$ cat src/rtl/piradip_leading_zero_count.sv
// piradip_leading_zero_count
// AXI-stream normalisation front end. Each input word is passed through
// unchanged, prefixed with its leading-zero count (or, in signed mode, its
// redundant-sign-bit count). Output packing is {count, word}, so the result
// feeds piradip_left_shift directly.
//
// The count is built by a binary tree. Each node holds the full count for
// its span of bits. The MSB of a node count doubles as the node's
// "all zero" flag, because a node is all zero exactly when its count equals
// its span. With PIPELINE=1, the raw word is registered first and then every
// tree level is registered, giving L+1 stages. With PIPELINE=0, the tree is
// combinational from the input and only the final count is registered.
//
// Flow control is bubble-collapsing: a stage loads when it is empty or when
// its successor is loading. Downstream stalls therefore fill every empty
// stage before input ready falls.
module piradip_leading_zero_count #(
    parameter int  DATA_WIDTH  = 32,
    parameter int  PIPELINE    = 1,
    parameter int  SIGNED      = 0,
    localparam int SHIFT_WIDTH = $clog2(DATA_WIDTH) + 1
) (
    input  logic                              clk,
    input  logic                              resetn,
    input  logic [DATA_WIDTH-1:0]             data_in_tdata,
    input  logic                              data_in_tvalid,
    output logic                              data_in_tready,
    input  logic                              data_in_tlast,
    output logic [SHIFT_WIDTH+DATA_WIDTH-1:0] data_out_tdata,
    output logic                              data_out_tvalid,
    input  logic                              data_out_tready,
    output logic                              data_out_tlast
);

    localparam int L  = $clog2(DATA_WIDTH);
    localparam int NS = (PIPELINE != 0) ? L + 1 : 1;

    // Bit i of the result marks a sign change between bit i and bit i-1.
    // Bit 0 is forced high, so the count can never exceed DATA_WIDTH-1.
    // The leading-zero count of this vector is the redundant-sign-bit count.
    function automatic logic [DATA_WIDTH-1:0] sign_flags(input logic [DATA_WIDTH-1:0] w);
        sign_flags = {w[DATA_WIDTH-1:1] ^ w[DATA_WIDTH-2:0], 1'b1};
    endfunction

    logic [NS-1:0]         valid_r;
    logic [NS-1:0]         last_r;
    logic [DATA_WIDTH-1:0] word_r [NS];
    logic [NS-1:0]         load_s;
    logic [NS-1:0]         in_valid_s;
    logic                  rst_done_r;
    logic                  accept_s;
    logic [DATA_WIDTH-1:0] tree_src_s;
    logic [DATA_WIDTH-1:0] tree_in_s;

    // Backward load-enable chain: a stage loads when it is empty or when its
    // successor loads. The last stage loads when the sink can take data.
    always_comb begin
        logic ld_v;
        load_s       = '0;
        ld_v         = ~valid_r[NS-1] | data_out_tready;
        load_s[NS-1] = ld_v;
        for (int k = NS - 2; k >= 0; k--) begin
            ld_v      = ~valid_r[k] | ld_v;
            load_s[k] = ld_v;
        end
    end

    // Input ready stays low until the first clock after reset release.
    assign data_in_tready = load_s[0] & rst_done_r;
    assign accept_s       = data_in_tvalid & data_in_tready;

    // Valid bit offered to each stage by its predecessor.
    always_comb begin
        in_valid_s    = '0;
        in_valid_s[0] = accept_s;
        for (int k = 1; k < NS; k++) begin
            in_valid_s[k] = valid_r[k-1];
        end
    end

    // Marks the first clock edge after reset release.
    always_ff @(posedge clk or negedge resetn) begin
        if (!resetn) begin
            rst_done_r <= 1'b0;
        end else begin
            rst_done_r <= 1'b1;
        end
    end

    // Stage valid bits plus the word and tlast carried alongside the tree.
    always_ff @(posedge clk or negedge resetn) begin
        if (!resetn) begin
            valid_r <= '0;
            last_r  <= '0;
            for (int k = 0; k < NS; k++) begin
                word_r[k] <= '0;
            end
        end else begin
            for (int k = 0; k < NS; k++) begin
                if (load_s[k]) begin
                    valid_r[k] <= in_valid_s[k];
                end
            end
            if (load_s[0] && in_valid_s[0]) begin
                word_r[0] <= data_in_tdata;
                last_r[0] <= data_in_tlast;
            end
            for (int k = 1; k < NS; k++) begin
                if (load_s[k] && in_valid_s[k]) begin
                    word_r[k] <= word_r[k-1];
                    last_r[k] <= last_r[k-1];
                end
            end
        end
    end

    // The pipelined tree starts from the registered word; the combinational
    // tree works straight from the input bus.
    assign tree_src_s = (PIPELINE != 0) ? word_r[0] : data_in_tdata;
    assign tree_in_s  = (SIGNED != 0) ? sign_flags(tree_src_s) : tree_src_s;

    for (genvar k = 0; k < L; k++) begin : g_lvl
        localparam int NN  = DATA_WIDTH >> (k + 1);  // nodes at this level
        localparam int CW  = k + 2;                  // count width per node
        localparam bit REG = (PIPELINE != 0) || (k == L - 1);
        localparam int STG = (PIPELINE != 0) ? k + 1 : 0;

        logic [NN*CW-1:0] comb_s;
        logic [NN*CW-1:0] out_s;

        if (k == 0) begin : g_leaf
            // Pair counts: 0 if the upper bit is set, 1 if only the lower
            // bit is set, 2 if the pair is all zero.
            always_comb begin
                comb_s = '0;
                for (int n = 0; n < NN; n++) begin
                    if (tree_in_s[2*n+1]) begin
                        comb_s[n*CW +: CW] = 2'd0;
                    end else if (tree_in_s[2*n]) begin
                        comb_s[n*CW +: CW] = 2'd1;
                    end else begin
                        comb_s[n*CW +: CW] = 2'd2;
                    end
                end
            end
        end else begin : g_merge
            localparam int PW = CW - 1;
            logic [2*NN*PW-1:0] prev_s;
            assign prev_s = g_lvl[k-1].out_s;

            // Merge halves: an all-zero upper half contributes its full span,
            // which is added to the lower count; otherwise the upper count
            // alone is the answer.
            always_comb begin
                comb_s = '0;
                for (int n = 0; n < NN; n++) begin
                    if (prev_s[(2*n+1)*PW + PW - 1]) begin
                        comb_s[n*CW +: CW] = {1'b0, prev_s[(2*n+1)*PW +: PW]}
                                           + {1'b0, prev_s[2*n*PW +: PW]};
                    end else begin
                        comb_s[n*CW +: CW] = {1'b0, prev_s[(2*n+1)*PW +: PW]};
                    end
                end
            end
        end

        if (REG) begin : g_reg
            logic [NN*CW-1:0] lvl_r;

            // Level result register, advancing in step with its stage valid bit.
            always_ff @(posedge clk or negedge resetn) begin
                if (!resetn) begin
                    lvl_r <= '0;
                end else if (load_s[STG] && in_valid_s[STG]) begin
                    lvl_r <= comb_s;
                end else begin
                    lvl_r <= lvl_r;
                end
            end

            assign out_s = lvl_r;
        end else begin : g_comb
            assign out_s = comb_s;
        end
    end

    assign data_out_tdata  = {g_lvl[L-1].out_s, word_r[NS-1]};
    assign data_out_tvalid = valid_r[NS-1];
    assign data_out_tlast  = last_r[NS-1];

endmodule

$ cat config.mk
export PLATFORM = asap7
export DESIGN_NAME = piradip_leading_zero_count
export DESIGN_NICKNAME = d
export VERILOG_FILES = /design/src/rtl/piradip_leading_zero_count.sv
export SDC_FILE = /design/constraint.sdc
export NUM_CORES = 1
export LEC_CHECK = 0
export ABC_CLOCK_PERIOD_IN_PS = 500
export BUFFER_PORTS_ARGS = -buffer_cell BUFx2_ASAP7_75t_R
export CORE_MARGIN = 1
export CORE_UTILIZATION = 55
export CORNER = WC
export DETAILED_ROUTE_END_ITERATION = 12
export PLACE_DENSITY = 0.75
export SLEW_MARGIN = 20
export SYNTH_ARGS = -nofsm -noshare
export SYNTH_HDL_FRONTEND = slang
export SYNTH_SLANG_ARGS = --single-unit
$ cat constraint.sdc
# times in ps, capacitances in fF
create_clock -name clk -period 500 [get_ports clk]
set_input_delay 0 -clock clk [delete_from_list [all_inputs] [get_ports clk]]
set_output_delay 0 -clock clk [all_outputs]
set_load 1 [all_outputs]
==> flow_metrics.tcl, run 1 <==
set metrics [dict create \
    fin_crit_ps 482 \
    cp-end-kind "register" \
    path_clk_slew_ps 23 \
    final_common_cell "TIEHIx1" \
    r2r_start "valid_r[5]$_DFFE_PN0P_" \
    pin_count 78 \
    tightest_slew_ps 188 \
    synthCells 1223 \
    setup.worst_path.class "reg -> reg" \
    core.rowCount 69 \
    cp_cell_sequence "OR5x1 -> OR3x2 -> BUFx2 -> BUFx6f -> AOI21x1 -> AO21x1" \
    seq_area_frac_synth_pct 56.4 \
    fmax_mhz 2080 \
    synth_area_um2 197 \
    syn_area_per_cell_um2 0.161 \
    cts_root_buf "BUFx4" \
    drt-total-wl_um 3430 \
    hpwl_um 2320 \
    synth_cell_type_count 32 \
    rsz0062_at_grt "no" \
    dieWidth_um 20.9 \
    final_nets 1786 \
    grt_pass1_vias 11500 \
    fillerInstances 1720 \
    gr-total-overflow 0 \
    coreArea_um2 352 \
    finalHoldViolations 0 \
    initial_core_util_pct 56.0 \
    cp.arrival_ps 584 \
    placed_cells 1660 \
    power.density_nw_per_um2 6890 \
    yosysWarnings 1 \
    wl_per_cell_um 1.81 \
    grt_pass1_wl_um 5790 \
    worstPathRequired_ps 602 \
    crit_path_start_kind "register" \
    portBuffers 77 \
    vdd_drop_max_uv 2340 \
    reg2reg_depth 6 \
    drive_above_1_share_pct 29.5 \
    place_congestion 0.549 \
    drc 0 \
    fin_tns_setup_ps 0 \
    multi_input_area_um2 72.1 \
    drtIter0Drc 305 \
    status "finished clean" \
    finClkSkew_ps 12.0 \
    htreeDepth 2 \
    vias_per_cell 6.63 \
    seq_area_um2 111 \
    crit_path_max_fanout 23 \
    max-slew-margin-rel_pct 41.3 \
    stdcell_count 1899 \
    cp_slowest_cell "DFFASRHQNx1" \
    worstSkewPairLatency_ps 139 \
    num_vias 12600 \
    fin_crit_sh_pct 96.4 \
    maxSlewViolCount 0 \
    drt_pass1_iterations 4 \
    cap_violations 0 \
    cts.sinks 293 \
    syn2layout_area_growth_pct 20.1 \
    grt_max_degree 77 \
    yosys_register_bits 293 \
    hp-class "in -> async" \
    cts_tree "built" \
    r2r_setup_slack_ps 18 \
    die-area_um2 438 \
    antennaDiodeCount 0 \
    timing.rr.end "tree_in_s[12]$_DFFE_PN0P_" \
    numCtsBuffers 36 \
    final_antenna_net_count 0 \
    final_cell_mix "TIEHIx1, DFFASRHQNx1, BUFx2" \
    die_height_um 20.9 \
    report.final.setup_viol 0 \
    critical-path-max-stage-delay_ps 95 \
    cts_max_path_buffers 3 \
    global_route.usage.total_pct 9.91 \
    cellLeakagePower_nw 2170 \
]
## per-layer routing
metal / global-route usage [%] / wire (um) / part of all wire [%]
M2: 24.6 / 1320 / 38
M3: 20.1 / 1710 / 50
M4: 2.32 / 335 / 9.8
M5: 1.86 / 67 / 2.0
M6: 0 / 0 / 0
M7: 0 / 0 / 0
## worst max path at each step
stage                                start                                    to  slack, ps  cells after the start
floorplan           valid_r[4]$_DFFE_PN0P_  g_lvl[0].g_reg.lvl_r[29]$_DFFE_PN0P_         62                      8
global placement    valid_r[2]$_DFFE_PN0P_  g_lvl[1].g_reg.lvl_r[20]$_DFFE_PN0P_         48                      5
detailed placement  valid_r[2]$_DFFE_PN0P_  g_lvl[1].g_reg.lvl_r[20]$_DFFE_PN0P_         35                      5
CTS                 valid_r[5]$_DFFE_PN0P_  g_lvl[1].g_reg.lvl_r[20]$_DFFE_PN0P_         22                      6
finish              valid_r[5]$_DFFE_PN0P_             tree_in_s[12]$_DFFE_PN0P_         18                      6
global route        valid_r[5]$_DFFE_PN0P_                        data_in_tready          4                      4
## per-stage QoR
step           instance area (um^2)  setup WS, ps  util [%]  hold slack [ps]  total power, mW
2_1_floorplan                   210          62.0         -            -28.2             1.12
3_3_place_gp                    214          47.9      60.9             33.4             1.17
3_5_place_dp                    214          35.2      60.9             33.6             1.18
4_1_cts                         237          22.0      67.2             4.37             1.63
5_1_grt                         237          3.58      67.2             7.68             1.69
6_report                        237          18.1      67.2             14.0             1.63
## layout make-up
class                           instances  share of cell area (%)
Multi-Input combinational cell        702                    30.5
Tap cell                              138                    1.70
Clock inverter                          2                  0.0616
Sequential cell                       293                    47.0
Tie cell                              294                    5.44
Inverter                              124                    2.30
Timing Repair Buffer                  289                    9.35
Clock buffer                           57                    3.71
## what timing repair did
item,CTS,global route
hold endpoints to repair,187,0
setup endpoints to repair,1,0
hold buffers,178,0
setup buffers,3,0
## critical path: cells and delay by family (launching register included)
family / cells / cell delay [ps]
AOI/OAI and AO/OA: 2 / 58
buffers and inverters: 2 / 114
DFF: 1 / 95
and+or+nand+nor: 2 / 168
## state kept, by name (all words and copies together), names as in the netlist
| name | flops |
|---|---|
| word_r | 128 |
| g_lvl.g_reg.lvl_r | 88 |
| data_out_tdata | 32 |
| tree_in_s | 32 |
| last_r | 6 |
| valid_r | 6 |
| rst_done_r | 1 |
## logic make-up (layout without fill, tap and decap cells)
kind of cell / after synthesis / in the layout / share of synthesized area, %
buffers and inverters: 227 / 472 / 7.02
other: 1 / 294 / 0.0222
flip-flops: 293 / 293 / 56.4
AO/OA/AOI/OAI: 377 / 377 / 20.8
AND/OR/NAND/NOR: 296 / 296 / 13.3
adder cells (fa/ha/maj): 11 / 11 / 1.07
XOR/XNOR: 18 / 18 / 1.47
## Yosys cell counts
| cell type | count | area [um^2] |
|---|---|---|
| BUFx12f | 1 | 0.262 |
| BUFx6f | 7 | 1.02 |
| OR4x1 | 3 | 0.306 |
| AOI21x1 | 183 | 21.3 |
| AO21x1 | 90 | 7.87 |
| XOR2x2 | 1 | 0.160 |
| INVx1 | 124 | 5.42 |
| DFFASRHQNx1 | 293 | 111 |
| MAJx2 | 2 | 0.262 |
| NAND2x1 | 50 | 4.37 |
| OA21x2 | 52 | 5.31 |
| AND3x1 | 106 | 9.27 |
| AND2x2 | 75 | 6.56 |
| AND2x4 | 1 | 0.146 |
| FAx1 | 9 | 1.84 |
| OA211x2 | 14 | 1.63 |
| OA222x2 | 1 | 0.175 |
| OR3x1 | 31 | 2.71 |
| AO221x1 | 1 | 0.146 |
| BUFx2 | 82 | 5.98 |
| NOR2x1 | 23 | 2.01 |
| AOI211x1 | 3 | 0.525 |
| AO22x1 | 1 | 0.131 |
| TIEHIx1 | 1 | 0.0437 |
| OAI21x1 | 30 | 3.50 |
| BUFx3 | 13 | 1.14 |
| XNOR2x2 | 17 | 2.73 |
| NOR3x1 | 1 | 0.160 |
| OR2x2 | 4 | 0.350 |
| AO21x2 | 1 | 0.102 |
| AO31x2 | 1 | 0.233 |
| OR5x1 | 2 | 0.233 |
## power breakdown
group / leakage [nW] / internal, mW / switching (mW)
Clock: 164 / 0.258 / 0.181
Combinational: 1260 / 0.200 / 0.187
Sequential: 743 / 0.685 / 0.116
Total: 2170 / 1.14 / 0.483
Power figures use the tool's default switching activity.
==> run 2: changes to the inputs <==
==> constraint.sdc (replaced) <==
# times in ps, capacitances in fF
create_clock -name clk -period 500 [get_ports clk]
set_input_delay 75 -clock clk [delete_from_list [all_inputs] [get_ports clk]]
set_output_delay 75 -clock clk [all_outputs]
set_load 1 [all_outputs]
==> flow_metrics.tcl, run 2 (same netlist as run 1, synthesis figures left out) <==
set metrics [dict create \
    final_cell_mix "TIEHIx1, DFFASRHQNx1, AOI21x1" \
    fmax_mhz 1920 \
    finClkSkew_ps 10.0 \
    hpwl_um 2330 \
    grt_pass1_vias 10900 \
    violations "negative setup slack" \
    fillerInstances 1769 \
    dieWidth_um 20.9 \
    placed_area_um2 215 \
    num_vias 11900 \
    placed_cells 1666 \
    wl_per_cell_um 1.77 \
    fin_crit_ps 521 \
    gr-total-overflow 0 \
    power.density_nw_per_um2 6900 \
    largest_register_ffs 128 \
    wl_m3_um 1560 \
    drt-total-wl_um 3170 \
    crit_path_start_kind "register" \
    hold_ws_ps 12.5 \
    top_regs "word_r (128), g_lvl.g_reg.lvl_r (88)" \
    path_clk_slew_ps 24 \
    crit_path_max_fanout 2 \
    setup.worst_path.class "reg -> out" \
    place_congestion 0.578 \
    cp.arrival_ps 446 \
    final_antenna_net_count 0 \
    drc 0 \
    grt_pass1_wl_um 5330 \
    global_route.usage.total_pct 9.03 \
    status "finished with violations" \
    portBuffers 77 \
    cap_violations 0 \
    die_height_um 20.9 \
    syn2layout_area_growth_pct 15.7 \
    drt_pass1_iterations 5 \
    seq_area_um2 111 \
    wl_m4_um 268 \
    drive_above_1_share_pct 24.8 \
    die-area_um2 438 \
    top_register "word_r" \
    grt_max_degree 64 \
    postLayoutCellArea_um2 228 \
    hp-class "in -> async" \
    cts_tree "built" \
    antennaDiodeCount 0 \
    core.rowCount 69 \
    vias_per_cell 6.66 \
    report.final.setup_viol 1 \
    stdcell_count 1792 \
    wl_m2_um 1280 \
    coreArea_um2 352 \
    cts_root_buf "BUFx4" \
    final_common_cell "TIEHIx1" \
    p_total_mw 1.57 \
    setup_slack_ps -21.2 \
    rsz0062_at_grt "yes" \
    multi_input_area_um2 72.1 \
    cts_max_path_buffers 3 \
    cts.sinks 293 \
    cp-end-kind "output port" \
    fin_crit_sh_pct 104 \
    vdd_drop_max_uv 1850 \
    maxSlewViolCount 0 \
    initial_core_util_pct 56.0 \
    final_nets 1685 \
    numCtsBuffers 36 \
    htreeDepth 2 \
    worstPathRequired_ps 425 \
    cellLeakagePower_nw 2050 \
    finalHoldViolations 0 \
    pin_count 78 \
    worstSkewPairLatency_ps 137 \
    tightest_slew_ps 188 \
    max-slew-margin-rel_pct 41.3 \
    drtIter0Drc 353 \
]
[run 2: routing by layer]
metal / GRT usage (%) / up-vias / part of all wire [%]
M1: - / 4527 / -
M2: 23.3 / 6754 / 40
M3: 17.7 / 579 / 49
M4: 1.97 / 80 / 8.4
M5: 1.70 / 0 / 2.0
M6: 0 / 0 / 0
M7: 0 / - / 0
[run 2: path summary, 6_finish.rpt]
path	startpoint	slack (ps)	to	depth (start not counted)
worst min-delay path	resetn	12	word_r[149]$_DFFE_PN0P_	3
worst min register to register	g_lvl[1].g_reg.lvl_r[16]$_DFFE_PN0P_	82	g_lvl[1].g_reg.lvl_r[16]$_DFFE_PN0P_	1
worst max-delay path	valid_r[2]$_DFFE_PN0P_	-21	data_in_tready	4
min in group clk	data_out_tready	14	valid_r[5]$_DFFE_PN0P_	4
max in group asynchronous	resetn	419	g_lvl[3].g_reg.lvl_r[2]$_DFFE_PN0P_	3
worst max register to register	valid_r[2]$_DFFE_PN0P_	20	word_r[100]$_DFFE_PN0P_	6
[run 2: area by class of cell]
type | instances | area share, %
Clock buffer | 50 | 3.27
Multi-Input combinational cell | 702 | 31.6
Tie cell | 294 | 5.64
Tap cell | 138 | 1.76
Sequential cell | 293 | 48.7
Inverter | 124 | 2.39
Clock inverter | 3 | 0.115
Timing Repair Buffer | 188 | 6.47
[run 2: repair_timing]
item                                    4_1_cts  5_1_grt
endpoints found under the hold margin        97        0
cloned                                        0        0
hold buffers                                 69        0
pin swaps                                     3        3
setup buffers                                 3        1
endpoints found under the setup margin        1        8
[run 2: where the power goes]
group	internal, mW	switching, mW
logic	0.192	0.183
registers	0.685	0.115
clock network	0.219	0.177
[run 2: critical path, cell delays in order, from the launching register on]
cell and delay (ps):
DFFASRHQNx1 91, OR5x1 95, OR3x1 60, AND2x2 36, BUFx3 27
[run 2: per-stage QoR]
stage	setup slack [ps]	TNS [ps]	util, %
6_report	-21.2	-21.2	64.8
5_1_grt	-39.1	-39.1	64.8
4_1_cts	-25.8	-25.8	64.7
3_5_place_dp	35.3	0	61.0
3_3_place_gp	39.9	0	61.0
2_1_floorplan	49.4	0	-
==> run 3: changes to the inputs <==
ABC_AREA = 1   (was unset)
==> flow_metrics.tcl, run 3 <==
set metrics [dict create \
    max-slew-margin-rel_pct 28.4 \
    fin_crit_ps 486 \
    cap_violations 0 \
    drt_pass1_iterations 3 \
    synth_cell_type_count 34 \
    fillerInstances 1910 \
    placed_area_um2 223 \
    placed_cells 1795 \
    maxSlewViolCount 0 \
    wl_m2_um 1330 \
    finClkSkew_ps 9.80 \
    portBuffers 77 \
    stdcell_count 1930 \
    critical-path-max-stage-delay_ps 101 \
    dieWidth_um 21.3 \
    setup.worst_path.class "reg -> out" \
    grt_max_degree 75 \
    cp-end-kind "output port" \
    final_antenna_net_count 0 \
    top_register "word_r" \
    die_height_um 21.3 \
    final_cell_mix "TIEHIx1, DFFASRHQNx1, NOR2x1" \
    yosys_register_bits 293 \
    synth_area_um2 204 \
    final_common_cell "TIEHIx1" \
    async_reset_ff_share_pct 100 \
    drc 0 \
    wl_m3_um 1560 \
    vdd_drop_max_uv 2420 \
    cts_max_path_buffers 3 \
    crit_family "flip-flops" \
    fmax_mhz 2060 \
    final_nets 1813 \
    core.rowCount 71 \
    seq_area_frac_synth_pct 54.5 \
    num_vias 12000 \
    synth_most_common_cell "DFFASRHQNx1" \
    gr-total-overflow 0 \
    cts_tree "built" \
    drt-total-wl_um 3240 \
    crit_buf_inv 1 \
    worstPathRequired_ps 425 \
    htreeDepth 2 \
    setup_slack_ps 14.4 \
    crit_path_start_kind "register" \
    antennaDiodeCount 0 \
    global_route.usage.total_pct 8.85 \
    tightest_slew_ps 229 \
    syn_area_per_cell_um2 0.152 \
    wl_per_cell_um 1.68 \
    dp_slack_ps 30.9 \
    cp.depth 5 \
    coreArea_um2 369 \
    vias_per_cell 6.23 \
    seq_area_um2 111 \
    highest_layer "M5" \
    cts_root_buf "BUFx4" \
    synth_top_cell_area_share_pct 54.5 \
    final_util_pct 64.5 \
    pin_count 78 \
    die-area_um2 452 \
    grt_pass1_wl_um 5400 \
    path_clk_slew_ps 22 \
    hpwl_um 2340 \
    cellLeakagePower_nw 2100 \
    worstSkewPairLatency_ps 136 \
    yosys-top-cells-area "DFFASRHQNx1, NOR2x1, AO21x1" \
    syn2layout_area_growth_pct 16.6 \
    largest_register_ffs 128 \
    hp-class "in -> reg" \
    fin_crit_sh_pct 97.1 \
    cp_slowest_cell "DFFASRHQNx1" \
    drtIter0Drc 346 \
    numCtsBuffers 36 \
    rsz0062_at_grt "yes" \
    ys.flop_type "DFFASRHQNx1" \
    reg2reg_depth 10 \
    wl_m4_um 295 \
    grt_pass1_vias 10900 \
    drive_above_1_share_pct 20.1 \
    netlist_top_cells_count "DFFASRHQNx1, NOR2x1, AO21x1" \
    yosysWarnings 1 \
    status "finished clean" \
    initial_core_util_pct 55.3 \
    yosys.area.top_type "DFFASRHQNx1" \
    synthCells 1340 \
    cts.sinks 293 \
    finalHoldViolations 0 \
    report.final.setup_viol 0 \
    postLayoutCellArea_um2 238 \
    cp_cell_sequence "NOR2x2 -> NAND3x2 -> NOR3x1 -> AOI21x1 -> BUFx6f" \
    hold_depth 4 \
    multi_input_area_um2 76.4 \
    crit_path_max_fanout 2 \
    place_congestion 0.558 \
    power.density_nw_per_um2 6320 \
    cp.arrival_ps 411 \
    top_regs "word_r (128), g_lvl.g_reg.lvl_r (88)" \
]
-- run 3: where the power goes --
part,internal [mW],switching [mW]
sequential,0.583,0.0838
clock,0.280,0.179
combinational,0.186,0.188
total,1.05,0.451
-- run 3: cell families (layout without fill, tap and decap cells) --
group           Yosys count  in the layout  synth area share (%)
compound gates          333            333                  15.9
xor+xnor                 20             20                  1.57
fa+ha+maj                 9              9                 0.901
buf+inv                 273            428                  8.03
flops                   293            293                  54.5
other cells               1            294                0.0215
simple gates            411            411                  19.1
-- run 3: final timing paths --
check / start / slack, ps / end
min in group asynchronous: resetn / 11 / g_lvl[0].g_reg.lvl_r[2]$_DFFE_PN0P_
worst min register to register: word_r[127]$_DFFE_PN0P_ / 80 / word_r[95]$_DFFE_PN0P_
worst max register to register: valid_r[5]$_DFFE_PN0P_ / 15 / g_lvl[0].g_reg.lvl_r[7]$_DFFE_PN0P_
worst max-delay path: valid_r[5]$_DFFE_PN0P_ / 14 / data_in_tready
worst min-delay path: data_in_tdata[18] / 6 / tree_in_s[18]$_DFFE_PN0P_
max in group asynchronous: resetn / 355 / word_r[151]$_DFFE_PN0P_
-- run 3: tightest hold or removal path, stage by stage --
cell and delay, ps:
BUFx2 23, BUFx2 28, NAND3x1 24, NAND2x1 13
-- run 3: metrics by stage --
stage / power, mW / hold slack, ps / TNS (ps)
floorplan: 0.985 / 46.8 / 0
global placement: 1.04 / 82.3 / 0
detailed placement: 1.04 / 82.9 / 0
CTS: 1.51 / 0.0102 / -1.69
global route: 1.56 / 0.152 / -5.85
finish: 1.50 / 6.20 / 0
-- run 3: what timing repair did --
item,CTS,global route
setup buffers,5,2
setup endpoints to repair,1,35
hold buffers,62,8
pin swaps,3,3
hold endpoints to repair,109,8
-- run 3: layer usage --
layer,up-vias,track usage [%]
M7,-,0
M1,4717,-
M5,0,1.32
M4,65,2.23
M6,0,0
M3,554,17.1
M2,6683,23.2
-- run 3: final cells by class --
cell class	count	share of cell area, %
clock buffers	59	3.98
inverters	171	3.20
multi-input cells	773	32.1
flip-flops and latches	293	46.7
well taps	142	1.74
tie cells	294	5.41
repair buffers	198	6.83
